`config.mk`:
```
export PLATFORM = ihp-sg13g2
export DESIGN_NAME = io1in_debounce_flat
export DESIGN_NICKNAME = d
export VERILOG_FILES = /design/src/rtl/io1in_debounce_if.sv /design/src/rtl/io1in_debounce.sv /design/src/flat_wrapper.sv
export SDC_FILE = /design/constraint.sdc
export NUM_CORES = 1
export LEC_CHECK = 0
export ABC_AREA = 1
export BUFFER_PORTS_ARGS = -buffer_cell sg13g2_buf_2
export CAP_MARGIN = 20
export CORE_AREA = 20 20 83 86
export CTS_CLUSTER_DIAMETER = 100
export DETAILED_ROUTE_END_ITERATION = 16
export DIE_AREA = 0 0 103 106
export SLEW_MARGIN = 25
export SYNTH_ARGS = -nofsm -noshare
export SYNTH_HDL_FRONTEND = slang
export SYNTH_SLANG_ARGS = --single-unit
```
`constraint.sdc`:
```
create_clock -name clk -period 1.3 [get_ports clk]
set_clock_uncertainty 0.05 [all_clocks]
set_input_delay 0.195 -clock clk [delete_from_list [all_inputs] [get_ports clk]]
set_output_delay 0.195 -clock clk [all_outputs]
set_load 0.05 [all_outputs]
```
`src/rtl/io1in_debounce_if.sv`:
```
// Pad-to-core signal bundle for one debounced input pin.
// Optional glitch_cnt is present only when IO1IN_DEBOUNCE_GLITCH_CNT_EN is defined.
interface io1in_debounce_if;
    logic       pin;
    logic       level;
    logic       rise;
    logic       fall;
`ifdef IO1IN_DEBOUNCE_GLITCH_CNT_EN
    logic [7:0] glitch_cnt;
`endif

    // Pad side drives the raw pin and observes the cleaned outputs.
    modport master (
        output pin,
        input  level,
        input  rise,
        input  fall
`ifdef IO1IN_DEBOUNCE_GLITCH_CNT_EN
        ,
        input  glitch_cnt
`endif
    );

    modport slave (
        input  pin,
        output level,
        output rise,
        output fall
`ifdef IO1IN_DEBOUNCE_GLITCH_CNT_EN
        ,
        output glitch_cnt
`endif
    );
endinterface

```
`src/rtl/io1in_debounce.sv`:
```
// Synchronise and debounce one asynchronous pad pin; emits a clean level plus rise/fall pulses.
// Define IO1IN_DEBOUNCE_GLITCH_CNT_EN to add the saturating 8-bit abort counter glitch_cnt.
module io1in_debounce #(
    parameter int unsigned SYNC_STAGES     = 2,
    parameter int unsigned DEBOUNCE_CYCLES = 16,
    parameter int unsigned CNT_W           = 5,
    parameter logic        RESET_LEVEL     = 1'b0
) (
    input  logic               clk,
    input  logic               rst,
    io1in_debounce_if.slave    bus
);

    typedef enum logic {
        STABLE = 1'b0,
        CHECK  = 1'b1
    } state_t;

    localparam logic [CNT_W-1:0] CNT_LAST = CNT_W'(DEBOUNCE_CYCLES - 1);

    logic [SYNC_STAGES-1:0] sync_q;
    logic [SYNC_STAGES-1:0] sync_d;
    logic                   s;

    state_t                 state_q;
    state_t                 state_d;
    logic [CNT_W-1:0]       cnt_q;
    logic [CNT_W-1:0]       cnt_d;
    logic                   level_q;
    logic                   level_d;
    logic                   rise_q;
    logic                   rise_d;
    logic                   fall_q;
    logic                   fall_d;

`ifdef IO1IN_DEBOUNCE_GLITCH_CNT_EN
    logic [7:0]             glitch_q;
    logic [7:0]             glitch_d;
`endif

    // Only sync_q[0] ever samples the asynchronous pin.
    always_comb begin
        sync_d = {sync_q[SYNC_STAGES-2:0], bus.pin};
    end

    assign s = sync_q[SYNC_STAGES-1];

    always_ff @(posedge clk) begin
        if (rst) begin
            sync_q  <= {SYNC_STAGES{RESET_LEVEL}};
            state_q <= STABLE;
            cnt_q   <= '0;
            level_q <= RESET_LEVEL;
            rise_q  <= 1'b0;
            fall_q  <= 1'b0;
        end else begin
            sync_q  <= sync_d;
            state_q <= state_d;
            cnt_q   <= cnt_d;
            level_q <= level_d;
            rise_q  <= rise_d;
            fall_q  <= fall_d;
        end
    end

    always_comb begin
        state_d = state_q;
        cnt_d   = cnt_q;
        level_d = level_q;
        rise_d  = 1'b0;
        fall_d  = 1'b0;
`ifdef IO1IN_DEBOUNCE_GLITCH_CNT_EN
        glitch_d = glitch_q;
`endif

        unique case (state_q)
            STABLE: begin
                cnt_d = '0;
                if (s != level_q) begin
                    if (DEBOUNCE_CYCLES == 1) begin
                        level_d = ~level_q;
                        rise_d  = ~level_q;
                        fall_d  = level_q;
                    end else begin
                        state_d = CHECK;
                        cnt_d   = CNT_W'(1);
                    end
                end
            end
            CHECK: begin
                if (s == level_q) begin
                    // Abort: value bounced back before the window filled.
                    state_d = STABLE;
                    cnt_d   = '0;
`ifdef IO1IN_DEBOUNCE_GLITCH_CNT_EN
                    if (glitch_q != 8'hFF) begin
                        glitch_d = glitch_q + 8'd1;
                    end
`endif
                end else if (cnt_q == CNT_LAST) begin
                    state_d = STABLE;
                    cnt_d   = '0;
                    level_d = ~level_q;
                    rise_d  = ~level_q;
                    fall_d  = level_q;
                end else begin
                    cnt_d = cnt_q + CNT_W'(1);
                end
            end
            default: begin
                state_d = STABLE;
                cnt_d   = '0;
            end
        endcase
    end

`ifdef IO1IN_DEBOUNCE_GLITCH_CNT_EN
    always_ff @(posedge clk) begin
        if (rst) begin
            glitch_q <= '0;
        end else begin
            glitch_q <= glitch_d;
        end
    end

    assign bus.glitch_cnt = glitch_q;
`endif

    assign bus.level = level_q;
    assign bus.rise  = rise_q;
    assign bus.fall  = fall_q;

endmodule

```
`src/flat_wrapper.sv`:
```
// flat-port wrapper written by rule: the top's interface ports become plain ports
module io1in_debounce_flat 
#(
    parameter int unsigned SYNC_STAGES     = 2,
    parameter int unsigned DEBOUNCE_CYCLES = 16,
    parameter int unsigned CNT_W           = 5,
    parameter logic        RESET_LEVEL     = 1'b0
)
  (clk, rst, bus_pin, bus_level, bus_rise, bus_fall);
  io1in_debounce_if bus_i ();
  input  logic clk;
  input  logic rst;
  input wire logic [$bits(bus_i.pin)-1:0] bus_pin;
  output wire logic [$bits(bus_i.level)-1:0] bus_level;
  output wire logic [$bits(bus_i.rise)-1:0] bus_rise;
  output wire logic [$bits(bus_i.fall)-1:0] bus_fall;
  assign bus_i.pin = bus_pin;
  assign bus_level = bus_i.level;
  assign bus_rise = bus_i.rise;
  assign bus_fall = bus_i.fall;
  io1in_debounce #(.SYNC_STAGES(SYNC_STAGES), .DEBOUNCE_CYCLES(DEBOUNCE_CYCLES), .CNT_W(CNT_W), .RESET_LEVEL(RESET_LEVEL)) u_core (.clk(clk), .rst(rst), .bus(bus_i));
endmodule
```
After elaboration in Yosys (flattened, before gate mapping)
Index checks and enable logic that the tools add are counted.
{ "op_classes": {"n_reduce_logical": 2, "muxes": 8, "n_eq_ne": 3, "n_addsub": 1, "n_div": 0, "bitwise_logic": 4, "order_cmp": 0, "multipliers": 0, "n_shift": 0} }
{ "ops": {"columns": ["cell", "count"], "rows": [
  ["$mux W5", 2],
  ["$pmux W5 S2", 1],
  ["$add A5 B1 Y5 const B", 1],
  ["$eq A5 B4 Y1 const B", 1],
  ["$mux W1", 4],
  ["$not A1 Y1", 4],
  ["$reduce_or A4 Y1", 1],
  ["$reduce_and A3 Y1", 1],
  ["$pmux W1 S2", 1],
  ["$eq A1 B1 Y1", 1],
  ["$ne A1 B1 Y1", 1]
]} }
{ "word_totals": {"output_inout_bits": 3, "in_bits": 3, "romBits": 0, "ramBits": 0, "n_memories": 0, "register_bits": 11, "latchBits": 0, "wordCells": 24} }

Longest topological paths before layout
Gate-level depths: netlist (run 1).
{ "logic_depth": {"ltp_word": 4, "ltp_mapped": 6} }

Least setup slack after synthesis (run 1)
OpenSTA, ideal clock, no wires.
{ "synth_path": {"path_kind": "reg-to-reg", "start": "reg u_core.level_q, in the netlist u_core.bus.level", "end": "reg u_core.cnt_q[1]", "path_slack_ns": 0.426, "setup_time_ns": 0.131, "n_path_buf": 0, "t_arrival_ns": 0.692, "path_stages_with_launch": 5, "cell_sequence": "dfrbpq_1 xnor2_1 nor2_1 nand2_1 nor3_1"} }
{ "synth_via": {"elab_chain_len": 3} }
{ "synth_rtl": {"columns": ["element", "line_no", "source"], "rows": [
  ["from (decl)", "io1in_debounce.sv:29", "logic level_q;"],
  ["from (signal assigned)", "io1in_debounce.sv:60", "level_q <= level_d;"],
  ["$eq A1 B1 Y1", "io1in_debounce.sv:91", "if (s == level_q) begin"],
  ["$mux W5", "io1in_debounce.sv:91", null],
  ["$pmux W5 S2", "io1in_debounce.sv:76", "unique case (state_q)"],
  ["to (signal assigned)", "io1in_debounce.sv:59", "cnt_q <= cnt_d;"],
  ["to (decl)", "io1in_debounce.sv:27", "logic [CNT_W-1:0] cnt_q;"]
]} }
Every way passes these cells.
A chain may end at the register's enable or synchronous reset.

Final worst setup path (run 1)
{ "layout_path": {"start": "reg u_core.cnt_q[0]", "end": "reg u_core.level_q, in the netlist u_core.bus.level"} }
{ "layout_via": {"elab_chain_len": 2} }
{ "layout_rtl": {"columns": ["element", "line_no", "source"], "rows": [
  ["$eq A5 B4 Y1", "io1in_debounce.sv:100", "end else if (cnt_q == CNT_LAST) begin"],
  ["$reduce_and A3 Y1 (no line)", null, null]
]} }
Every way passes these cells.

==> flow_summary_export.csv, run 1 <==
group,metric,value,unit
global_route,top_usage_layer,"Metal2",
clocking,clkSinkCount,11,
global_route,grt_antenna_before_repair,0,
outcome,status,"complete, no violations",
sta,fanout_violations,0,
power_and_ir_drop,cellPowerDensity,605.8,nW/um^2
synth,synth-compound-area-share,1.101,%
route,drc,0,
sta,finalSetupTns,0,ns
route,vias_per_cell,5.123,
sta,worst_pin_slew,0.1488,ns
synth,synth.avg_cell_area,17.91,sq um
global_route,grt_use_metal2,5.057,%
floorplanning,die_h,106,um
setup_path,crit_chain,"nand2_2, nor3_2, nand2_1, nor2b_1, nand2_1, nor2b_1",
cells_and_area,drive_gt1_share,15.38,%
floorplanning,num_tap_cells,0,
clocking,h-tree-depth,1,
floorplanning,row_count,16,
route,drt_first_pass_iters,4,
clocking,cts_max_path_buffers,2,
cells_and_area,nets,69,
cells_and_area,antennaDiodeCount,0,
power_and_ir_drop,finalPower,0.5902,mW
power_and_ir_drop,ir_drop,5.324,mV
power_and_ir_drop,p_leak,174.4,nW
clocking,ctsHoldBuffers,0,
clocking,cts_tree,"built",
clocking,post-cts-setup-buffers,0,
clocking,clk_latency,0.17,ns
setup_path,crit_path_start_kind,"flip-flop",
route,wl,1068,um
clocking,clk_pin_slew_worst_paths,0.07,ns
synth,syn_inst,46,
sta,rsz0062_at_grt,"no",
clocking,cts_root_buffer,"buf_2",
floorplanning,start_util,21.83,%
cells_and_area,final_cell_mix,"dfrbpq_1 (11), tiehi (11), inv_1 (9), buf_2 (8), nor2_1 (6)",
route,wl_metal2,587,um
sta,fin_ws,0.3704,ns
synth,ys_ff_latch,11,
route,vias,333,
placed_design,place_inst,61,
cells_and_area,final_util,25.82,%
placed_design,numPortBuffers,5,
placed_design,dp_hpwl,829.5,um
setup_path,cp.required,1.31,ns
sta,whs,0.1251,ns
route,drt-initial-drc-count,35,
placed_design,place_congestion,0.4849,
placed_design,place_area,941.7,sq um
synth,synth_area,823.7,sq um
setup_path,critical_path_buf_inv_count,0,
global_route,grt_util_metal4,0,%
setup_path,arrival,0.94,ns
cells_and_area,area_growth,18.28,%
synth,ys_warn_count,1,
placed_design,pre_cts_slack,0.4058,ns
global_route,grt_max_degree,7,
global_route,grt_pass1_wl,1864,um
cells_and_area,final_area,974.3,sq um
cells_and_area,final-seq-area,538.9,sq um
setup_path,critPathTopFamily,"simple AND/OR/NAND/NOR gates",
route,postRouteAntennaNets,0,
sta,final_hold_viol_count,0,
route,dr_wl_metal4,47,um
sta,relSlewSlack,94.07,%
synth,synth_mux_area_share,0,%
cells_and_area,fillCellCount,272,
sta,fmax,1076,MHz
synth,yosys.area_share.simple,25.55,%
sta,drv_slew,0,
global_route,grt_overflow,0,
worst_hold_path,min_path_type,"in2reg",
setup_path,critPathKind,"reg2reg",
synth,synth_cell_types,13,
route,wl_metal3,432,um
floorplanning,core-area,3774,sq um
global_route,grt_use_total,1.638,%
sta,setup_viol,0,
global_route,grt_pass1_vias,323,
setup_path,cpMaxStageDelayCell,"dfrbpq_1",
synth,synth_comb_area_leader,"simple AND/OR/NAND/NOR gates",
setup_path,slowest_delay,0.22,ns
synth,seq_area_frac_synth,65.42,%
cells_and_area,multiInputGateArea,234.1,sq um
sta,post-route-period-util,71.50,%
floorplanning,die_x,103,um
floorplanning,dieArea,10920,sq um
global_route,use_metal3,1.975,%
cells_and_area,final_cells,65,
setup_path,path_max_fanout,4,
route,wl_per_cell,16.43,um
synth,synthXorXnorAreaFrac,1.762,%
clocking,cts_resized,0,
clocking,cts_buffers,3,
floorplanning,num_io_pins,6,
setup_path,end_kind,"flip-flop",
flow_run,cap_violations,0,
sta,period_needed,0.9296,ns
-- flip-flops by register name (all words and copies together), names as in the netlist --
register          cells
u_core.bus.level      1
u_core.bus.fall       1
u_core.bus.rise       1
u_core.cnt_q          5
u_core.sync_q         2
u_core.state_q        1
-- worst paths after layout --
check	startpoint	end	slack, ns	cells past startpoint
worst min-delay path	bus_pin	u_core.sync_q[0]$_SDFF_PP0_	0.13	2
worst min register to register	u_core.sync_q[0]$_SDFF_PP0_	u_core.sync_q[1]$_SDFF_PP0_	0.22	1
worst max register to register	u_core.cnt_q[0]$_SDFF_PP0_	u_core.bus.level$_SDFFE_PP0P_	0.37	6
worst max-delay path	u_core.cnt_q[0]$_SDFF_PP0_	u_core.bus.level$_SDFFE_PP0P_	0.37	6
-- cell families after synthesis --
logic type,count (synthesis)
buf+inv,8
simple gates,24
compound gates,1
flops,11
xor+xnor,1
other cells,1
-- cells in the mapped netlist, drive strengths merged --
library cell  count  area (sq um)
nand2             6         47.17
inv               8         43.55
a21oi             1         9.072
nor3              5         52.62
nand3             1         9.072
nor2b             4         36.29
tiehi             1         7.258
dfrbpq           11         538.9
xnor2             1         14.52
nor2              6         43.55
nor4              2         21.77
-- layout make-up --
cell class,count,area share (%)
sequential,11,55.31
multi-input combinational,26,24.02
tie,11,8.194
timing repair buffer,5,4.655
inverter,8,4.469
clock buffer,3,2.793
clock inverter,1,0.5587
-- per-layer routing --
layer	share of wire (%)	vias up
Metal5	0	-
Metal4	4.4	0
Metal3	40	12
Metal2	55	142
Metal1	-	179
-- power by group --
group / total (mW) / internal, mW / switching [mW]
clock network: 0.119 / 0.0484 / 0.0706
logic: 0.0110 / 0.00411 / 0.00691
registers: 0.460 / 0.458 / 0.00168
total: 0.590 / 0.511 / 0.0792
-- worst reg2reg max path, stage delays in order, from the launching register on --
cell,delay [ns]
dfrbpq_1,0.22
nand2_2,0.08
nor3_2,0.14
nand2_1,0.09
nor2b_1,0.10
nand2_1,0.06
nor2b_1,0.07
Note: power is estimated with default switching activity, not from simulation.
==> run 2, diff against run 1 <==
==> constraint.sdc (replaced) <==
create_clock -name clk -period 0.8 [get_ports clk]
set_clock_uncertainty 0.05 [all_clocks]
set_input_delay 0.12 -clock clk [delete_from_list [all_inputs] [get_ports clk]]
set_output_delay 0.12 -clock clk [all_outputs]
set_load 0.05 [all_outputs]
==> flow_summary_export.csv, run 2 (synthesized netlist as in run 1, its figures left out) <==
group,metric,value,unit
power_and_ir_drop,p_switching,0.1271,mW
placed_design,place_area,987.0,sq um
setup_path,rrSetupSlack,-0.07,ns
route,wl_metal2,649,um
global_route,grt_pass1_vias,353,
setup_path,cp.required,0.78,ns
placed_design,dp_hpwl,844.6,um
placed_design,place_congestion,0.4854,
route,drt-initial-drc-count,12,
global_route,grt_max_degree,7,
setup_path,end_kind,"flip-flop",
floorplanning,num_io_pins,6,
power_and_ir_drop,p_leak,169.8,nW
cells_and_area,final_cell_mix,"tiehi (11), buf_2 (10), inv_1 (8), dfrbpq_1 (7)",
cells_and_area,multiInputGateArea,266.7,sq um
sta,rsz0062_at_grt,"yes",
cells_and_area,area_growth,32.82,%
setup_path,crit_end,"u_core.bus.rise$_SDFF_PP0_",
clocking,cts_tree,"built",
global_route,grt_use_total,1.599,%
sta,final_hold_viol_count,0,
sta,relSlewSlack,95.34,%
floorplanning,die_x,103,um
flow_run,cap_violations,0,
cells_and_area,final-seq-area,546.1,sq um
setup_path,crit_chain,"nand2_2, nor3_2, nand3_1, buf_2, nor4_2",
power_and_ir_drop,cellPowerDensity,878.3,nW/um^2
cells_and_area,drive_gt1_share,31.51,%
route,drt_first_pass_iters,2,
power_and_ir_drop,swShare,13.22,%
setup_path,path_max_fanout,3,
clocking,ctsHoldBuffers,0,
setup_path,arrival,0.85,ns
route,dr_wl_metal4,41,um
route,vias,329,
sta,fmax,1152,MHz
power_and_ir_drop,ir_drop,4.129,mV
cells_and_area,fillCellCount,263,
clocking,clk_latency,0.16,ns
clocking,clk_pin_slew_worst_paths,0.06,ns
cells_and_area,nets,77,
power_and_ir_drop,power.combinational.fraction,2.2,%
placed_design,numPortBuffers,5,
global_route,grt_pass1_wl,1836,um
sta,fin_ws,-0.06826,ns
cells_and_area,final_common_cell,"tiehi",
outcome,status,"finished, violations left",
floorplanning,num_tap_cells,0,
outcome,violations,"negative setup slack",
setup_path,cpMaxStageDelayCell,"dfrbpq_2",
power_and_ir_drop,pwr-share-seq,78.0,%
sta,period_needed,0.8683,ns
route,vias_per_cell,4.507,
route,wl_metal3,448,um
sta,post-route-period-util,108.5,%
setup_path,critPathKind,"reg2reg",
worst_hold_path,min_path_type,"in2reg",
sta,setup_viol,4,
clocking,h-tree-depth,1,
route,wl,1139,um
power_and_ir_drop,p_clk_share,19.8,%
setup_path,slowest_delay,0.20,ns
floorplanning,start_util,21.83,%
global_route,grt_overflow,0,
floorplanning,core-area,3774,sq um
clocking,clkSinkCount,11,
sta,fanout_violations,0,
sta,drv_slew,0,
route,postRouteAntennaNets,0,
setup_path,worstReg2RegEnd,"u_core.bus.rise$_SDFF_PP0_",
floorplanning,dieArea,10920,sq um
setup_path,cp-startpoint,"u_core.cnt_q[0]$_SDFF_PP0_",
cells_and_area,antennaDiodeCount,0,
sta,worst_pin_slew,0.1167,ns
floorplanning,die_h,106,um
power_and_ir_drop,finalPower,0.9610,mW
power_and_ir_drop,intPower,0.8337,mW
placed_design,pre_cts_slack,-0.01856,ns
setup_path,reg2reg_depth,5,
setup_path,crit_path_start_kind,"flip-flop",
setup_path,timing.rr.start,"u_core.cnt_q[0]$_SDFF_PP0_",
floorplanning,row_count,16,
route,wl_per_cell,15.60,um
clocking,cts_buffers,3,
cells_and_area,largest-register,"u_core.cnt_q",
global_route,grt_antenna_before_repair,0,
route,drc,0,
clocking,cts_root_buffer,"buf_2",
cells_and_area,final_area,1094,sq um
cells_and_area,largestRegisters,"u_core.cnt_q x5, u_core.sync_q x2",
cells_and_area,largest_reg_flops,5,
clocking,cts_max_path_buffers,2,
run 2: worst min-delay path by stage:
stage	cells past startpoint	from	to	slack, ns
final	2	bus_pin	u_core.sync_q[0]$_SDFF_PP0_	0.05
after global routing	2	bus_pin	u_core.sync_q[0]$_SDFF_PP0_	0.03
after CTS	2	bus_pin	u_core.sync_q[0]$_SDFF_PP0_	0.04
after detailed placement	1	u_core.sync_q[0]$_SDFF_PP0_	u_core.sync_q[1]$_SDFF_PP0_	0.21
after global placement	1	u_core.sync_q[0]$_SDFF_PP0_	u_core.sync_q[1]$_SDFF_PP0_	0.20
after floorplan	1	rst	u_core.sync_q[0]$_SDFF_PP0_	0.12
run 2: power by group through the flow:
stage          registers [mW]  clock network, mW  logic (mW)
5_1_grt                 0.747              0.218      0.0238
3_5_place_dp            0.761                  0      0.0187
6_report                0.750              0.190      0.0210
3_3_place_gp            0.761                  0      0.0187
4_1_cts                 0.748              0.199      0.0190
2_1_floorplan           0.761                  0      0.0113
run 2: critical path, delay by kind of cell (launching register included):
family | cells | cell delay, ns
DFF | 1 | 0.20
and+or+nand+nor | 4 | 0.38
buffers and inverters | 1 | 0.11
run 2: area by class of cell:
type	count	share of cell area, %
flip-flops and latches	11	49.92
repair buffers	13	11.28
multi-input cells	26	24.38
tie cells	11	7.297
clock buffers	3	2.488
inverters	8	4.146
clock inverters	1	0.4975
run 2: per-stage QoR:
stage	TNS (ns)	std cells	hold slack (ns)	util [%]
after global routing	-0.4776	73	0.03171	28.99
after detailed placement	-0.02339	67	0.2058	26.15
after floorplan	0	56	0.1228	-
final	-0.1601	73	0.04940	28.99
after global placement	-0.004757	67	0.2007	26.15
after CTS	-0.1064	72	0.04434	27.40
run 2: timing repair:
action	in CTS	in global routing
gates cloned	0	0
resized for setup	3	10
endpoints found under the setup margin	6	9
setup buffers	1	1
pin swaps	0	1
run 2: routing by layer:
layer / part of all wire, % / up-vias / track usage [%]
Metal5: 0 / - / 0
Metal4: 3.6 / 0 / 0
Metal3: 39 / 4 / 2.205
Metal2: 57 / 130 / 4.552
Metal1: - / 195 / -
==> run 3, diff against run 2 <==
--- a/config.mk
+++ b/config.mk
@@ -8,10 +8,13 @@
 export ABC_AREA = 1
 export BUFFER_PORTS_ARGS = -buffer_cell sg13g2_buf_2
 export CAP_MARGIN = 20
+export CELL_PAD_IN_SITES_DETAIL_PLACEMENT = 0
+export CELL_PAD_IN_SITES_GLOBAL_PLACEMENT = 1
 export CORE_AREA = 20 20 83 86
-export CTS_CLUSTER_DIAMETER = 100
+export CTS_CLUSTER_DIAMETER = 60
 export DETAILED_ROUTE_END_ITERATION = 16
 export DIE_AREA = 0 0 103 106
+export PLACE_DENSITY_LB_ADDON = 0.1
 export SLEW_MARGIN = 25
 export SYNTH_ARGS = -nofsm -noshare
 export SYNTH_HDL_FRONTEND = slang
==> flow_summary_export.csv, run 3 (synthesized netlist as in run 1, its figures left out) <==
group,metric,value,unit
route,wl,1119,um
setup_path,cp.depth,5,
setup_path,critPathKind,"reg2reg",
cells_and_area,drive_gt1_share,28.75,%
power_and_ir_drop,p_switching,0.1379,mW
sta,post-route-period-util,107.6,%
cells_and_area,final_cells,80,
clocking,cts_root_buffer,"buf_2",
setup_path,reg2reg_depth,5,
setup_path,end_kind,"flip-flop",
floorplanning,die_x,103,um
clocking,cts_buffers,3,
global_route,grt_max_degree,7,
floorplanning,core-area,3774,sq um
route,drc,0,
power_and_ir_drop,finalPower,0.9710,mW
route,wl_metal3,472,um
cells_and_area,largestRegisters,"u_core.cnt_q x5, u_core.sync_q x2",
power_and_ir_drop,p_leak,166.1,nW
route,wl_metal2,646,um
power_and_ir_drop,p_clk_share,20.8,%
cells_and_area,antennaDiodeCount,0,
sta,rsz0062_at_grt,"yes",
route,wl_per_cell,13.99,um
clocking,clk_pin_slew_worst_paths,0.07,ns
worst_hold_path,hp-start,"bus_pin",
floorplanning,start_util,21.83,%
sta,finalSetupTns,-0.1863,ns
sta,relSlewSlack,95.47,%
cells_and_area,fillCellCount,263,
route,postRouteAntennaNets,0,
setup_path,critPathTopFamily,"simple AND/OR/NAND/NOR gates",
placed_design,place_area,1031,sq um
setup_path,crit_chain,"nand2_2, nor3_2, nand3_1, buf_2, nor4_1",
route,vias,334,
floorplanning,num_tap_cells,0,
cells_and_area,nets,84,
placed_design,place_inst,73,
clocking,clk_latency,0.17,ns
route,drt_first_pass_iters,2,
sta,final_hold_viol_count,0,
cells_and_area,final_common_cell,"buf_1",
outcome,violations,"negative setup slack",
setup_path,path_max_fanout,3,
cells_and_area,largest_reg_flops,5,
setup_path,crit_end,"u_core.bus.rise$_SDFF_PP0_",
setup_path,critical_path_buf_inv_count,1,
cells_and_area,final_cell_mix,"buf_1 (13), tiehi (11), buf_2 (9), inv_1 (8), dfrbpq_1 (8)",
sta,whs,0.04449,ns
setup_path,worstReg2RegEnd,"u_core.bus.rise$_SDFF_PP0_",
setup_path,crit_path_start_kind,"flip-flop",
setup_path,cp.required,0.78,ns
clocking,cts_tree,"built",
sta,fmax,1162,MHz
cells_and_area,area_growth,38.99,%
global_route,grt_pass1_vias,350,
setup_path,rrSetupSlack,-0.06,ns
floorplanning,dieArea,10920,sq um
floorplanning,die_h,106,um
global_route,grt_overflow,0,
setup_path,cpMaxStageDelayCell,"dfrbpq_2",
route,vias_per_cell,4.175,
placed_design,dp_hpwl,858.5,um
cells_and_area,final_area,1145,sq um
global_route,grt_use_total,1.763,%
global_route,grt_pass1_wl,1951,um
placed_design,numPortBuffers,5,
cells_and_area,largest-register,"u_core.cnt_q",
power_and_ir_drop,intPower,0.8329,mW
setup_path,timing.rr.start,"u_core.cnt_q[1]$_SDFF_PP0_",
route,drt-initial-drc-count,12,
sta,worst_pin_slew,0.1137,ns
clocking,cts_max_path_buffers,2,
setup_path,slowest_delay,0.21,ns
outcome,status,"finished, violations left",
power_and_ir_drop,swShare,14.20,%
power_and_ir_drop,ir_drop,2.676,mV
floorplanning,num_io_pins,6,
sta,fin_ws,-0.06050,ns
power_and_ir_drop,cellPowerDensity,848.1,nW/um^2
setup_path,cp-startpoint,"u_core.cnt_q[1]$_SDFF_PP0_",
clocking,h-tree-depth,1,
clocking,clkSinkCount,11,
power_and_ir_drop,power.combinational.fraction,2.2,%
placed_design,place_congestion,0.4679,
global_route,grt_antenna_before_repair,0,
sta,drv_slew,0,
power_and_ir_drop,pwr-share-seq,76.9,%
setup_path,arrival,0.84,ns
sta,setup_viol,4,
worst_hold_path,min_path_type,"in2reg",
sta,period_needed,0.8605,ns
flow_run,cap_violations,0,
floorplanning,row_count,16,
route,dr_wl_metal4,0,um
sta,fanout_violations,0,
==> run 3: layer usage <==
layer,track usage [%],vias to the layer above,share of wire [%]
Metal1,-,207,-
Metal2,5.011,127,58
Metal3,2.436,0,42
Metal4,0,0,0
Metal5,0,-,0
==> run 3: how the worst min path moves through the flow <==
stage,to,slack [ns],cells past startpoint
after floorplan,u_core.sync_q[0]$_SDFF_PP0_,0.12,1
after global routing,u_core.sync_q[0]$_SDFF_PP0_,0.03,2
final,u_core.sync_q[0]$_SDFF_PP0_,0.04,2
after CTS,u_core.sync_q[0]$_SDFF_PP0_,0.04,2
after detailed placement,u_core.sync_q[1]$_SDFF_PP0_,0.20,1
after global placement,u_core.sync_q[1]$_SDFF_PP0_,0.20,1
==> run 3: power groups by stage <==
stage	Combinational (mW)	Sequential (mW)	Clock [mW]
6_report	0.0218	0.747	0.202
3_5_place_dp	0.0202	0.761	0
5_1_grt	0.0256	0.744	0.231
4_1_cts	0.0204	0.746	0.210
3_3_place_gp	0.0203	0.761	0
2_1_floorplan	0.0113	0.761	0
==> run 3: stage by stage <==
| step | util (%) | setup slack, ns |
|---|---|---|
| 4_1_cts | 28.51 | -0.07117 |
| 3_3_place_gp | 27.31 | -0.03736 |
| 3_5_place_dp | 27.31 | -0.05190 |
| 5_1_grt | 30.34 | -0.1316 |
| 2_1_floorplan | - | 0.01481 |
| 6_report | 30.34 | -0.06050 |
==> run 3: repair_timing <==
| item | 4_1_cts | 5_1_grt |
|---|---|---|
| setup buffers | 1 | 3 |
| pin swaps | 1 | 3 |
| gates resized for setup | 2 | 12 |
| endpoints found under the setup margin | 6 | 10 |
| hold buffers | 0 | 0 |
| cloned | 0 | 0 |
| endpoints found under the hold margin | 0 | 0 |
==> run 3: final cells by class <==
cell class                      count  area (sq um)  area share [%]
Tie cell                           11         79.83           6.973
Clock inverter                      1         5.443          0.4754
Inverter                            8         45.36           3.962
Clock buffer                        3         27.22           2.377
Multi-Input combinational cell     26         270.3           23.61
Timing Repair Buffer               20         172.4           15.06
Sequential cell                    11         544.3           47.54
